This run uses the IHP SG13G2 PDK with a modified .lib file. The gates' delay, capacitance and power values were changed, so the results differ from those of the original IHP SG13G2. The other PDK files (.lef, .gds, wire RC) are unchanged.

[src/rtl/stack_if.sv]
// stack_if: push/pop handshake and status bundle for the operand stack.
// STACK_ERR_EN adds the sticky err_ovf/err_unf flags.
interface stack_if #(
    parameter int WIDTH = 64
);
    logic push;
    logic pop;
    logic [WIDTH-1:0] push_data;
    logic [WIDTH-1:0] pop_data;
    logic isEmpty;
    logic isFull;
`ifdef STACK_ERR_EN
    logic err_ovf;
    logic err_unf;
    modport master(output push, pop, push_data, input pop_data, isEmpty, isFull, err_ovf, err_unf);
    modport slave(input push, pop, push_data, output pop_data, isEmpty, isFull, err_ovf, err_unf);
`else
    modport master(output push, pop, push_data, input pop_data, isEmpty, isFull);
    modport slave(input push, pop, push_data, output pop_data, isEmpty, isFull);
`endif
endinterface

[src/rtl/stack.sv]
// stack: LIFO operand stack with registered pop result and empty/full flags.
// STACK_ERR_EN adds sticky overflow/underflow flags; rst_n is active-high despite its name.
module stack #(
    parameter int WIDTH = 64,
    parameter int DEPTH = 16,
    localparam int PTR_W = $clog2(DEPTH) + 1
) (
    input logic clk,
    input logic rst_n,
    stack_if.slave bus
);
    logic [WIDTH-1:0] mem [DEPTH];
    logic [PTR_W-1:0] count;
    logic [PTR_W-2:0] tidx;
    logic [PTR_W-2:0] widx;
    logic do_push;
    logic do_pop;
    // A full stack's low count bits are zero, so tidx still wraps to DEPTH-1
    always_comb begin
        tidx = count[PTR_W-2:0] - (PTR_W-1)'(1);
        do_pop = bus.pop && count != '0;
        do_push = bus.push && (count != PTR_W'(DEPTH) || do_pop);
        widx = do_pop ? tidx : count[PTR_W-2:0];
    end
    always_ff @(posedge clk)
        if (do_push) mem[widx] <= bus.push_data;
    always_ff @(posedge clk or posedge rst_n)
        if (rst_n) begin
            count <= '0;
            bus.pop_data <= '0;
        end else begin
            count <= count + PTR_W'(do_push) - PTR_W'(do_pop);
            if (do_pop) bus.pop_data <= mem[tidx];
        end
    assign bus.isEmpty = count == '0;
    assign bus.isFull = count == PTR_W'(DEPTH);
`ifdef STACK_ERR_EN
    always_ff @(posedge clk or posedge rst_n)
        if (rst_n) begin
            bus.err_ovf <= 1'b0;
            bus.err_unf <= 1'b0;
        end else begin
            if (bus.push && !bus.pop && count == PTR_W'(DEPTH)) bus.err_ovf <= 1'b1;
            if (bus.pop && count == '0) bus.err_unf <= 1'b1;
        end
`endif
endmodule

[src/flat_wrapper.sv]
// flat-port wrapper written by rule: the top's interface ports become plain ports
module stack_flat 
#(
    parameter int WIDTH = 64,
    parameter int DEPTH = 16,
    localparam int PTR_W = $clog2(DEPTH) + 1
)
  (clk, rst_n, bus_push, bus_pop, bus_push_data, bus_pop_data, bus_isEmpty, bus_isFull);
  stack_if #(.WIDTH(WIDTH)) bus_i ();
  input logic clk;
  input logic rst_n;
  input wire logic [$bits(bus_i.push)-1:0] bus_push;
  input wire logic [$bits(bus_i.pop)-1:0] bus_pop;
  input wire logic [$bits(bus_i.push_data)-1:0] bus_push_data;
  output wire logic [$bits(bus_i.pop_data)-1:0] bus_pop_data;
  output wire logic [$bits(bus_i.isEmpty)-1:0] bus_isEmpty;
  output wire logic [$bits(bus_i.isFull)-1:0] bus_isFull;
  assign bus_i.push = bus_push;
  assign bus_i.pop = bus_pop;
  assign bus_i.push_data = bus_push_data;
  assign bus_pop_data = bus_i.pop_data;
  assign bus_isEmpty = bus_i.isEmpty;
  assign bus_isFull = bus_i.isFull;
  stack #(.WIDTH(WIDTH), .DEPTH(DEPTH)) u_core (.clk(clk), .rst_n(rst_n), .bus(bus_i));
endmodule
[config.mk]
export PLATFORM = ihp-sg13g2
export DESIGN_NAME = stack_flat
export DESIGN_NICKNAME = d
export VERILOG_FILES = /design/src/rtl/stack_if.sv /design/src/rtl/stack.sv /design/src/flat_wrapper.sv
export SDC_FILE = /design/constraint.sdc
export NUM_CORES = 1
export LEC_CHECK = 0
export BUFFER_PORTS_ARGS = -buffer_cell sg13g2_buf_4
export CAP_MARGIN = 20
export CORE_ASPECT_RATIO = 0.9
export CORE_MARGIN = 20
export CORE_UTILIZATION = 61
export CTS_BUF_LIST = sg13g2_buf_4
export CTS_CLUSTER_SIZE = 7
export DETAILED_ROUTE_END_ITERATION = 10
export GPL_ROUTABILITY_DRIVEN = 1
export LIB_FILES = /design/modified/sg13g2_stdcell_typ_1p20V_25C.lib
export PLACE_DENSITY = 0.8
export REMOVE_ABC_BUFFERS = 1
export SYNTH_ARGS = -nofsm -noshare
export SYNTH_HDL_FRONTEND = slang
export SYNTH_SLANG_ARGS = --single-unit
[constraint.sdc]
create_clock -name clk -period 2.8 [get_ports clk]
set_input_delay 0.56 -clock clk [delete_from_list [all_inputs] [get_ports clk]]
set_output_delay 0.56 -clock clk [all_outputs]
set_load 0.02 [all_outputs]
[ihp-sg13g2_excerpts/config.mk]
# Excerpt of ihp-sg13g2/config.mk
# A value set with ?= is a default, which the design's own settings replace.
export DONT_USE_CELLS += \
sg13g2_lgcp_1 \
sg13g2_sighold \
sg13g2_slgcp_1 \
sg13g2_dfrbp_2
export CORE_MARGIN ?= 17.5
export PLACE_DENSITY ?= 0.65
export MIN_ROUTING_LAYER    ?= Metal2
export MAX_ROUTING_LAYER    ?= Metal5
[ihp-sg13g2_excerpts/tech.lef]
# Excerpt of ihp-sg13g2/lef/sg13g2_tech.lef
LAYER Metal1
  TYPE ROUTING ;
  DIRECTION HORIZONTAL ;
  PITCH 0.42 ;
  WIDTH 0.16 ;
END Metal1
LAYER Metal2
  TYPE ROUTING ;
  DIRECTION VERTICAL ;
  PITCH 0.48 ;
  WIDTH 0.20 ;
END Metal2
LAYER Metal3
  TYPE ROUTING ;
  DIRECTION HORIZONTAL ;
  PITCH 0.42 ;
  WIDTH 0.20 ;
END Metal3
LAYER Metal4
  TYPE ROUTING ;
  DIRECTION VERTICAL ;
  PITCH 0.48 ;
  WIDTH 0.20 ;
END Metal4
LAYER Metal5
  TYPE ROUTING ;
  DIRECTION HORIZONTAL ;
  PITCH 0.42 ;
  WIDTH 0.20 ;
END Metal5
# Excerpt of ihp-sg13g2/lef/sg13g2_stdcell.lef
SITE CoreSite
  CLASS CORE ;
  SIZE 0.48 BY 3.78 ;
END CoreSite
[ihp-sg13g2_excerpts/setRC.tcl]
# Excerpt of ihp-sg13g2/setRC.tcl
# kohm/um and pF/um, for estimates until the routed wires are extracted.
set_layer_rc -layer Metal2 -resistance 2.53519E-03 -capacitance 1.69121E-04
set_layer_rc -layer Metal3 -resistance 1.54329E-03 -capacitance 1.82832E-04
set_layer_rc -layer Metal4 -resistance 6.31424E-04 -capacitance 1.66454E-04
set_layer_rc -layer Metal5 -resistance 6.84051E-04 -capacitance 8.57431E-05
set_wire_rc -signal -resistance 2.07259E-03 -capacitance 1.73072E-04
set_wire_rc -clock -resistance 2.48603E-03 -capacitance 1.44812E-04
[ihp-sg13g2_excerpts/modified/cells.lib]
/* Modified .lib (not the original IHP SG13G2 values) */
/* Excerpt of the modified library that the flow read. Cells: for some kinds of gate, the type with
   the most instances after synthesis. Some cells of the worst setup path after layout are included.
   Some of that path's arcs have their delay table, with only the index points near the path's slews
   and loads. Of an arc's conditions, only those that set its delay on the path are kept. Further
   tables are examples, with their first few index points only. Other cells, attributes and tables
   are omitted. */
/* /design/modified/sg13g2_stdcell_typ_1p20V_25C.lib (modified) */
library (sg13g2_stdcell_typ_1p20V_25C) {
  delay_model : table_lookup;
  capacitive_load_unit (1,pf);
  leakage_power_unit : "1pW";
  time_unit : "1ns";
  voltage_unit : "1V";
  input_threshold_pct_fall : 50;
  input_threshold_pct_rise : 50;
  nom_voltage : 1.2;
  output_threshold_pct_fall : 50;
  output_threshold_pct_rise : 50;
  slew_lower_threshold_pct_fall : 20;
  slew_lower_threshold_pct_rise : 20;
  slew_upper_threshold_pct_fall : 80;
  slew_upper_threshold_pct_rise : 80;
  power_lut_template (POWER_7x7ds1) {
    variable_1 : input_transition_time;
    variable_2 : total_output_net_capacitance;
  }
  lu_table_template (TIMING_DELAY_7x7ds1) {
    variable_1 : input_net_transition;
    variable_2 : total_output_net_capacitance;
  }
  power_lut_template (passive_POWER_7x1ds1) {
    variable_1 : input_transition_time;
  }
  cell (sg13g2_a21oi_2) {
    area : 14.5152;
    pin (Y) {
      direction : "output";
      function : "!((A1*A2)+B1)";
      timing () {
        related_pin : "A2";
        timing_sense : negative_unate;
        timing_type : combinational;
        cell_fall (TIMING_DELAY_7x7ds1) {
          index_1 ("0.174, 0.3294");
          index_2 ("0.001, 0.0468");
          values ( \
            "0.0788393, 0.188898", \
            "0.101274, 0.237392" \
          );
        }
      }
    }
    pin (A1) {
      direction : "input";
      capacitance : 0.0059293;
      rise_capacitance : 0.00587327;
      fall_capacitance : 0.00598532;
    }
    pin (A2) {
      direction : "input";
      capacitance : 0.00620189;
      rise_capacitance : 0.00629479;
      fall_capacitance : 0.00610898;
    }
    pin (B1) {
      direction : "input";
      capacitance : 0.00575291;
      rise_capacitance : 0.00589728;
      fall_capacitance : 0.00560853;
    }
  }
  cell (sg13g2_a22oi_1) {
    area : 10.8486;
    cell_leakage_power : 131.922;
    pin (Y) {
      direction : "output";
      function : "!((A1*A2)+(B1*B2))";
    }
    pin (A1) {
      direction : "input";
      capacitance : 0.00316568;
      rise_capacitance : 0.00314218;
      fall_capacitance : 0.00318918;
    }
    pin (A2) {
      direction : "input";
      capacitance : 0.0031576;
      rise_capacitance : 0.00321;
      fall_capacitance : 0.00310522;
    }
    pin (B1) {
      direction : "input";
      capacitance : 0.00309863;
      rise_capacitance : 0.00323855;
      fall_capacitance : 0.00295871;
    }
    pin (B2) {
      direction : "input";
      capacitance : 0.0030757;
      rise_capacitance : 0.00314037;
      fall_capacitance : 0.00301104;
    }
  }
  cell (sg13g2_and2_1) {
    area : 9.072;
    cell_leakage_power : 92.1987;
    pin (X) {
      direction : "output";
      function : "(A*B)";
      timing () {
        related_pin : "A";
        timing_sense : positive_unate;
        timing_type : combinational;
        cell_rise (TIMING_DELAY_7x7ds1) {
          index_1 ("0.0186, 0.0966");
          index_2 ("0.001, 0.0234, 0.039");
          values ( \
            "0.0656345, 0.133731, 0.176997", \
            "0.0975023, 0.166563, 0.209753" \
          );
        }
      }
    }
    pin (A) {
      direction : "input";
      capacitance : 0.00264426;
      rise_capacitance : 0.00264614;
      fall_capacitance : 0.00264237;
    }
    pin (B) {
      direction : "input";
      capacitance : 0.00263756;
      rise_capacitance : 0.00269308;
      fall_capacitance : 0.00258205;
    }
  }
  cell (sg13g2_buf_1) {
    area : 7.2576;
    cell_leakage_power : 140.103;
    pin (X) {
      direction : "output";
      function : "A";
      internal_power () {
        related_pin : "A";
        rise_power (POWER_7x7ds1) {
          index_1 ("0.0186, 0.0966");
          index_2 ("0.001, 0.0234, 0.039");
          values ( \
            "0.00617157, 0.00661437, 0.006603", \
            "0.00587849, 0.00624144, 0.00632438" \
          );
        }
      }
    }
    pin (A) {
      direction : "input";
      capacitance : 0.00319138;
      rise_capacitance : 0.00323275;
      fall_capacitance : 0.00315001;
    }
  }
  cell (sg13g2_buf_2) {
    area : 9.072;
    pin (X) {
      direction : "output";
      function : "A";
      timing () {
        related_pin : "A";
        timing_sense : positive_unate;
        timing_type : combinational;
        cell_fall (TIMING_DELAY_7x7ds1) {
          index_1 ("0.3294, 0.6408");
          index_2 ("0.078, 0.1296");
          values ( \
            "0.179148, 0.218733", \
            "0.217245, 0.256371" \
          );
        }
      }
    }
    pin (A) {
      direction : "input";
      capacitance : 0.00369316;
      rise_capacitance : 0.00375483;
      fall_capacitance : 0.00363148;
    }
  }
  cell (sg13g2_dfrbpq_1) {
    area : 48.9888;
    cell_leakage_power : 331.835;
    pin (Q) {
      direction : "output";
      function : "IQ";
      timing () {
        related_pin : "CLK";
        timing_sense : non_unate;
        timing_type : rising_edge;
        cell_fall (TIMING_DELAY_7x7ds1) {
          index_1 ("0.0186, 0.0966");
          index_2 ("0.0234, 0.039, 0.0648");
          values ( \
            "0.146383, 0.170612, 0.210601", \
            "0.172797, 0.197122, 0.237091" \
          );
        }
      }
    }
    pin (CLK) {
      direction : "input";
      capacitance : 0.00382216;
      rise_capacitance : 0.0040977;
      fall_capacitance : 0.00350069;
      internal_power () {
        rise_power (passive_POWER_7x1ds1) {
          index_1 ("0.0186, 0.0966");
          values ( \
            "0.0113782, 0.0109803" \
          );
        }
      }
    }
    pin (D) {
      direction : "input";
      capacitance : 0.00195908;
      rise_capacitance : 0.00194515;
      fall_capacitance : 0.00197301;
    }
    pin (RESET_B) {
      direction : "input";
      capacitance : 0.00701959;
      rise_capacitance : 0.00703329;
      fall_capacitance : 0.00700816;
    }
    ff (IQ,IQN) {
      clear : "RESET_B'";
      clocked_on : "CLK";
      next_state : "D";
    }
  }
  cell (sg13g2_inv_1) {
    area : 5.4432;
    cell_leakage_power : 59.853;
    pin (Y) {
      direction : "output";
      function : "!(A)";
      timing () {
        related_pin : "A";
        timing_sense : negative_unate;
        timing_type : combinational;
        cell_rise (TIMING_DELAY_7x7ds1) {
          index_1 ("0.0186, 0.0966, 0.174");
          index_2 ("0.001, 0.0234, 0.039");
          values ( \
            "0.0215929, 0.0891417, 0.134544", \
            "0.0418251, 0.133748, 0.180959", \
            "0.0519323, 0.169082, 0.221799" \
          );
        }
      }
    }
    pin (A) {
      direction : "input";
      capacitance : 0.00441587;
      rise_capacitance : 0.00449557;
      fall_capacitance : 0.00433619;
    }
  }
  cell (sg13g2_mux2_1) {
    area : 18.144;
    cell_leakage_power : 322.704;
    pin (X) {
      direction : "output";
      function : "(!S*A0)+(S*A1)";
      timing () {
        related_pin : "S";
        timing_sense : negative_unate;
        timing_type : combinational;
        when : "(A0 * !A1)";
        cell_rise (TIMING_DELAY_7x7ds1) {
          index_1 ("0.0966, 0.174, 0.3294, 0.6408");
          index_2 ("0.001, 0.0234");
          values ( \
            "0.189056, 0.277125", \
            "0.215358, 0.303394", \
            "0.252689, 0.340807", \
            "0.304312, 0.392732" \
          );
        }
      }
      internal_power () {
        related_pin : "S";
        rise_power (POWER_7x7ds1) {
          index_1 ("0.0186, 0.0966, 0.174");
          index_2 ("0.001, 0.0234, 0.039");
          values ( \
            "0.008986, 0.0093628, 0.00939002", \
            "0.00889558, 0.00925326, 0.00931108", \
            "0.00886469, 0.00915228, 0.00921327" \
          );
        }
      }
    }
    pin (A0) {
      direction : "input";
      capacitance : 0.00333666;
      rise_capacitance : 0.00338761;
      fall_capacitance : 0.0032857;
    }
    pin (A1) {
      direction : "input";
      capacitance : 0.00346153;
      rise_capacitance : 0.00351228;
      fall_capacitance : 0.00341078;
    }
    pin (S) {
      direction : "input";
      capacitance : 0.00606037;
      rise_capacitance : 0.00611591;
      fall_capacitance : 0.00600484;
    }
  }
  cell (sg13g2_nand2_1) {
    area : 7.2576;
    cell_leakage_power : 71.4961;
    pin (Y) {
      direction : "output";
      function : "!(A*B)";
    }
    pin (A) {
      direction : "input";
      capacitance : 0.00427118;
      rise_capacitance : 0.00433291;
      fall_capacitance : 0.00420945;
    }
    pin (B) {
      direction : "input";
      capacitance : 0.00440762;
      rise_capacitance : 0.00458212;
      fall_capacitance : 0.0042331;
    }
  }
  cell (sg13g2_nand2b_1) {
    area : 9.072;
    pin (Y) {
      direction : "output";
      function : "!(!A_N*B)";
      timing () {
        related_pin : "A_N";
        timing_sense : positive_unate;
        timing_type : combinational;
        cell_fall (TIMING_DELAY_7x7ds1) {
          index_1 ("0.0186, 0.0966");
          index_2 ("0.0648, 0.108, 0.18");
          values ( \
            "0.252976, 0.388999, 0.615868", \
            "0.278444, 0.414823, 0.641518" \
          );
        }
      }
    }
    pin (A_N) {
      direction : "input";
      capacitance : 0.00331843;
      rise_capacitance : 0.00336271;
      fall_capacitance : 0.00327414;
    }
    pin (B) {
      direction : "input";
      capacitance : 0.00447755;
      rise_capacitance : 0.00465269;
      fall_capacitance : 0.00430242;
    }
  }
  cell (sg13g2_nor2_1) {
    area : 7.2576;
    cell_leakage_power : 75.4604;
    pin (Y) {
      direction : "output";
      function : "!(A+B)";
    }
    pin (A) {
      direction : "input";
      capacitance : 0.00316231;
      rise_capacitance : 0.00313267;
      fall_capacitance : 0.00319195;
    }
    pin (B) {
      direction : "input";
      capacitance : 0.00303582;
      rise_capacitance : 0.00311248;
      fall_capacitance : 0.00295915;
    }
  }
  cell (sg13g2_nor2_2) {
    area : 10.8864;
    pin (Y) {
      direction : "output";
      function : "!(A+B)";
      timing () {
        related_pin : "B";
        timing_sense : negative_unate;
        timing_type : combinational;
        cell_rise (TIMING_DELAY_7x7ds1) {
          index_1 ("0.0966, 0.174");
          index_2 ("0.039, 0.0648, 0.108");
          values ( \
            "0.156535, 0.222054, 0.330958", \
            "0.18481, 0.252134, 0.361368" \
          );
        }
      }
    }
    pin (A) {
      direction : "input";
      capacitance : 0.00603545;
      rise_capacitance : 0.0059879;
      fall_capacitance : 0.006083;
    }
    pin (B) {
      direction : "input";
      capacitance : 0.00582849;
      rise_capacitance : 0.00598116;
      fall_capacitance : 0.00567581;
    }
  }
  cell (sg13g2_o21ai_1) {
    area : 9.072;
    cell_leakage_power : 106.378;
    pin (Y) {
      direction : "output";
      function : "!((A1+A2)*B1)";
      timing () {
        related_pin : "A1";
        timing_sense : negative_unate;
        timing_type : combinational;
        cell_rise (TIMING_DELAY_7x7ds1) {
          index_1 ("0.0186, 0.0966");
          index_2 ("0.001, 0.0234");
          values ( \
            "0.051468, 0.172193", \
            "0.0734182, 0.197145" \
          );
        }
      }
    }
    pin (A1) {
      direction : "input";
      capacitance : 0.00465274;
      rise_capacitance : 0.00478057;
      fall_capacitance : 0.00452491;
    }
    pin (A2) {
      direction : "input";
      capacitance : 0.00461003;
      rise_capacitance : 0.00486801;
      fall_capacitance : 0.00435205;
    }
    pin (B1) {
      direction : "input";
      capacitance : 0.00442929;
      rise_capacitance : 0.00455348;
      fall_capacitance : 0.0043051;
    }
  }
  cell (sg13g2_or2_1) {
    area : 9.072;
    cell_leakage_power : 96.5118;
    pin (X) {
      direction : "output";
      function : "(A+B)";
    }
    pin (A) {
      direction : "input";
      capacitance : 0.00328344;
      rise_capacitance : 0.00327087;
      fall_capacitance : 0.00329599;
    }
    pin (B) {
      direction : "input";
      capacitance : 0.00305517;
      rise_capacitance : 0.00312412;
      fall_capacitance : 0.00298621;
    }
  }
  cell (sg13g2_or4_1) {
    area : 14.5152;
    pin (X) {
      direction : "output";
      function : "(A+B+C+D)";
      timing () {
        related_pin : "B";
        timing_sense : positive_unate;
        timing_type : combinational;
        cell_fall (TIMING_DELAY_7x7ds1) {
          index_1 ("0.0966, 0.174, 0.3294");
          index_2 ("0.039, 0.0648, 0.108");
          values ( \
            "0.245542, 0.290752, 0.36265", \
            "0.260617, 0.305984, 0.377894", \
            "0.285673, 0.331581, 0.403854" \
          );
        }
      }
    }
    pin (A) {
      direction : "input";
      capacitance : 0.00344184;
      rise_capacitance : 0.00345936;
      fall_capacitance : 0.00342432;
    }
    pin (B) {
      direction : "input";
      capacitance : 0.00332121;
      rise_capacitance : 0.00336789;
      fall_capacitance : 0.00327454;
    }
    pin (C) {
      direction : "input";
      capacitance : 0.00327764;
      rise_capacitance : 0.00334544;
      fall_capacitance : 0.00320985;
    }
    pin (D) {
      direction : "input";
      capacitance : 0.00316845;
      rise_capacitance : 0.00330714;
      fall_capacitance : 0.00302975;
    }
  }
  cell (sg13g2_tiehi) {
    area : 7.2576;
    cell_leakage_power : 57.4854;
    pin (L_HI) {
      direction : "output";
      function : "1";
    }
  }
  cell (sg13g2_xnor2_1) {
    area : 14.5152;
    cell_leakage_power : 245.406;
    pin (Y) {
      direction : "output";
      function : "!(A^B)";
      timing () {
        related_pin : "A";
        timing_sense : non_unate;
        timing_type : combinational;
        cell_rise (TIMING_DELAY_7x7ds1) {
          index_1 ("0.0186, 0.0966");
          index_2 ("0.001, 0.0234, 0.039");
          values ( \
            "0.0489565, 0.167773, 0.248712", \
            "0.073744, 0.196725, 0.277991" \
          );
        }
      }
    }
    pin (A) {
      direction : "input";
      capacitance : 0.00820781;
      rise_capacitance : 0.00825627;
      fall_capacitance : 0.00815936;
    }
    pin (B) {
      direction : "input";
      capacitance : 0.00742893;
      rise_capacitance : 0.00746003;
      fall_capacitance : 0.00739783;
    }
  }
}
Results with the modified .lib:
Use of the excerpt's cells after synthesis --
Cells by type:
- mux2_1 | number 1173, area of all instances 21282.9 um2
- dfrbpq_1 | number 1093, area of all instances 53544.8 um2
- buf_1 | number 165, area of all instances 1197.5 um2
- o21ai_1 | number 96, area of all instances 870.9 um2
- a22oi_1 | number 88, area of all instances 954.7 um2
- buf_2 | number 79, area of all instances 716.7 um2
- inv_1 | number 46, area of all instances 250.4 um2
- nand2_1 | number 45, area of all instances 326.6 um2
- nor2_1 | number 43, area of all instances 312.1 um2
- nand2b_1 | number 23, area of all instances 208.7 um2
- and2_1 | number 22, area of all instances 199.6 um2
- or2_1 | number 9, area of all instances 81.6 um2
- nor2_2 | number 8, area of all instances 87.1 um2
- xnor2_1 | number 3, area of all instances 43.5 um2
- a21oi_2 | number 2, area of all instances 29.0 um2
- or4_1 | number 1, area of all instances 14.5 um2
- tiehi | number 1, area of all instances 7.3 um2
- types not in the excerpt (20) | number 508, area of all instances 13125.4 um2
- total | number 3405, area of all instances 93253.2 um2

Worst setup path after layout, arc by arc --
With extracted wires. A load is pins plus wire; the timer also models wire resistance, so a delay can differ from the table's value at that load.
Start of the path: kind reg2reg, launch clock arrival 0.4405 ns
Arcs:
- dfrbpq_1 | pins CLK to Q, transitions rise to fall, input wire delay 0.0000 ns, input slew 0.0415 ns, fanout 7, load capacitance 0.0362 pF, cell delay 0.1736 ns
- buf_1 | pins A to X, transitions fall to fall, input wire delay 0.0003 ns, input slew 0.0814 ns, fanout 6, load capacitance 0.0301 pF, cell delay 0.1036 ns
- buf_1 | pins A to X, transitions fall to fall, input wire delay 0.0004 ns, input slew 0.0685 ns, fanout 7, load capacitance 0.0654 pF, cell delay 0.1533 ns
- or4_1 | pins B to X, transitions fall to fall, input wire delay 0.0002 ns, input slew 0.1421 ns, fanout 6, load capacitance 0.0406 pF, cell delay 0.2569 ns
- nor2_2 | pins B to Y, transitions fall to rise, input wire delay 0.0007 ns, input slew 0.1112 ns, fanout 4, load capacitance 0.0466 pF, cell delay 0.1810 ns
- a21oi_2 | pins A2 to Y, transitions rise to fall, input wire delay 0.0009 ns, input slew 0.1810 ns, fanout 4, load capacitance 0.0196 pF, cell delay 0.1249 ns
- nand2b_1 | pins A_N to Y, transitions fall to fall, input wire delay 0.0003 ns, input slew 0.0812 ns, fanout 6, load capacitance 0.0821 pF, cell delay 0.3268 ns
- buf_2 | pins A to X, transitions fall to fall, input wire delay 0.0021 ns, input slew 0.3613 ns, fanout 8, load capacitance 0.0981 pF, cell delay 0.1964 ns
- buf_1 | pins A to X, transitions fall to fall, input wire delay 0.0026 ns, input slew 0.1104 ns, fanout 8, load capacitance 0.1061 pF, cell delay 0.2227 ns
- mux2_1 | pins S to X, transitions fall to rise, input wire delay 0.0088 ns, input slew 0.2291 ns, fanout 1, load capacitance 0.0053 pF, cell delay 0.2454 ns
At the end point: arrival time 2.4413 ns, data required time 3.1395 ns, slack 0.6982 ns

Results with the modified .lib:
==> flow_summary_export.csv <==
group,metric,value,unit
floorplanning,rows,97,
finish,drive_gt1_share,8.49,%
yosys,seq_area_frac_synth,57.4,%
sta,tns,0,ns
floorplanning,core-area,151000,um2
drt,wl_metal3,77.7,mm
sta,hold_violations,0,
drt,firstDrtPassIters,5,
grt,grt_max_degree,17,
setup_path,reg2reg_depth,9,
drt,routed-wl-metal4,3.39,mm
placed_design,placed_cell_area,101000,um2
sta,period_share,75.1,%
floorplanning,initial_core_util,61.8,%
setup_path,cp.required,3.14,ns
cts,cts_resized,0,
grt,grt_pass1_vias,32700,
cts,clockBufferDepth,4,
min_path,worstHoldStart,"u_core.bus.pop_data[53]",
setup_path,arrival,2.44,ns
finish,utilization,69.0,%
sta,rsz0062_at_grt,"false",
floorplanning,die_h,411,um
setup_path,rr_endpoint,"u_core.mem[14][25]",
power_and_ir_drop,peakVddDrop,0.0126,V
grt,grt_use_total,11.3,%
drt,routedWlPerCell,33.4,um
sta,final-setup-viol-count,0,
sta,tightestPinTransition,0.567,ns
grt,antenna_found_initial,1,
grt,grt_pass1_wl,248,mm
setup_path,critPathLaunchType,"flip-flop",
yosys,yosys_most_used_dff,"dfrbpq_1",
drt,num_vias,29600,
finish,final_common_cell,"mux2_1",
cts,clkTransAtPathRegs,0.04,ns
sta,maxSlewHeadroom,77.4,%
yosys,syn_inst,3405,
power_and_ir_drop,power,61.6,mW
placed_design,pre_cts_ws,0.593,ns
placed_design,post-dp-hpwl,123,mm
finish,final_cell_mix,"mux2_1, dfrbpq_1, tiehi",
floorplanning,die_area,186000,um2
yosys,yosysUniqueCellTypes,37,
setup_path,worstSetupEndpointType,"flip-flop",
cts,cts_setup_buffers,0,
setup_path,path_max_fanout,8,
drt,via_per_inst,5.98,
sta,holdWs,0.218,ns
cts,hold_buffers,0,
sta,fin_ws,0.698,ns
placed_design,dp.cells,4683,
cts,ctsRootBufferMaster,"buf_4",
outcome,violations,"max-fanout violations",
drt,drtAntennaViolNets,0,
cts,cts_made_buffers,212,
finish,nets,4965,
setup_path,criticalPathCategory,"flip-flop to flip-flop",
outcome,outcome,"finished with violations",
power_and_ir_drop,powerDensity,591,nW/um2
drt,drc,0,
floorplanning,taps,0,
finish,nFillCells,6402,
cts,cts_tree,"built",
finish,instances_no_fill,4946,
floorplanning,io_pins,134,
placed_design,port_buffers,133,
min_path,hold_path_depth,2,
sta,fmax,0.476,GHz
setup_path,r2r-start,"u_core.count[1]",
cts,cts_htree_levels,5,
grt,overflow,0,
drt,finalWirelength,165,mm
flow_run,cap_violations,0,
power_and_ir_drop,leakage,3550,nW
yosys,ys_ff_latch,1093,
drt,drt_iter0_markers,1386,
yosys,synth_area,93300,um2
min_path,worstHoldEndpoint,"u_core.bus.pop_data[53]",
setup_path,critPathLaunch,"u_core.count[1]",
min_path,hold_path.class,"flip-flop to flip-flop",
sta,drv_fanout,2,
placed_design,gp_congestion,0.485,
finish,area_growth_syn_to_layout,11.7,%
sta,clock_skew,0.0180,ns
cts,clock-sinks,1093,
setup_path,r2r_setup_slack,0.70,ns
cts,clk_latency,0.44,ns
yosys,syn_avg_cell_area,27.4,um2
finish,fin_area,104000,um2
yosys,yosys_warnings,1,
floorplanning,fp.dieW,452,um
drt,wl_metal2,83.9,mm
sta,min_period,2.10,ns
sta,slew_violations,0,
## routing by layer
metal | global-route usage (%) | part of all wire [%] | vias up
Metal2 | 25.9 | 51 | 13600
Metal4 | 0.173 | 2.1 | 8
Metal5 | 0 | 0.025 | -
Metal1 | - | - | 15500
Metal3 | 19.6 | 47 | 464
## sequential cells by signal, summed over array words and instances (netlist names)
signal / count
u_core.bus.pop_data: 64
u_core.count: 5
u_core.mem: 1024
## cell usage after synthesis (22+ instances only)
library cell  number  area (um2)
mux2_1          1173       21300
dfrbpq_1        1093       53500
mux4_1           199        7580
buf_1            165        1200
o21ai_1           96         871
a22oi_1           88         955
buf_2             79         717
a21oi_1           61         553
buf_8             57        1340
inv_1             46         250
nand2_1           45         327
nor2_1            43         312
buf_16            39        1770
buf_4             39         566
a221oi_1          28         406
nand2b_1          23         209
and2_1            22         200
## logic make-up after synthesis
| group | Yosys count | synth area share (%) |
|---|---|---|
| xor gates and xnor gates | 3 | 0.0467 |
| other | 1 | 0.00778 |
| DFF | 1093 | 57.4 |
| AOI/OAI and AO/OA | 291 | 3.24 |
| and+or+nand+nor | 215 | 2.02 |
| muxes | 1373 | 31.0 |
| buffers and inverters | 429 | 6.30 |
## critical path: stages (launching register included)
cell	delay (ns)
dfrbpq_1	0.17
buf_1	0.10
buf_1	0.15
or4_1	0.26
nor2_2	0.18
a21oi_2	0.12
nand2b_1	0.33
buf_2	0.20
buf_1	0.22
mux2_1	0.25
## power by group
group	total [mW]	switching, mW	internal, mW
sequential	35.4	2.99	32.4
combinational	18.6	7.72	10.8
clock	7.64	4.48	3.16
total	61.6	15.2	46.4
## worst max-delay path by stage
stage	endpoint	slack, ns	depth (start not counted)
floorplan	u_core.mem[10][0]	-6.09	4
global placement	u_core.mem[8][7]	0.59	9
detailed placement	u_core.mem[8][7]	0.59	9
CTS	u_core.mem[14][25]	0.74	9
global route	u_core.mem[14][25]	0.61	9
finish	u_core.mem[14][25]	0.70	9
## layout make-up
type                    count  area [um2]  share of cell area, %
tie cells                1024        7430                   7.13
clock inverters            47         258                  0.247
diodes                      1        5.44                0.00522
repair buffers            634        5740                   5.51
flip-flops and latches   1093       53500                   51.4
multi-input cells        1882       33800                   32.5
clock buffers             215        3120                   2.99
inverters                  50         279                  0.268
Note: power is estimated with default switching activity, not from simulation.
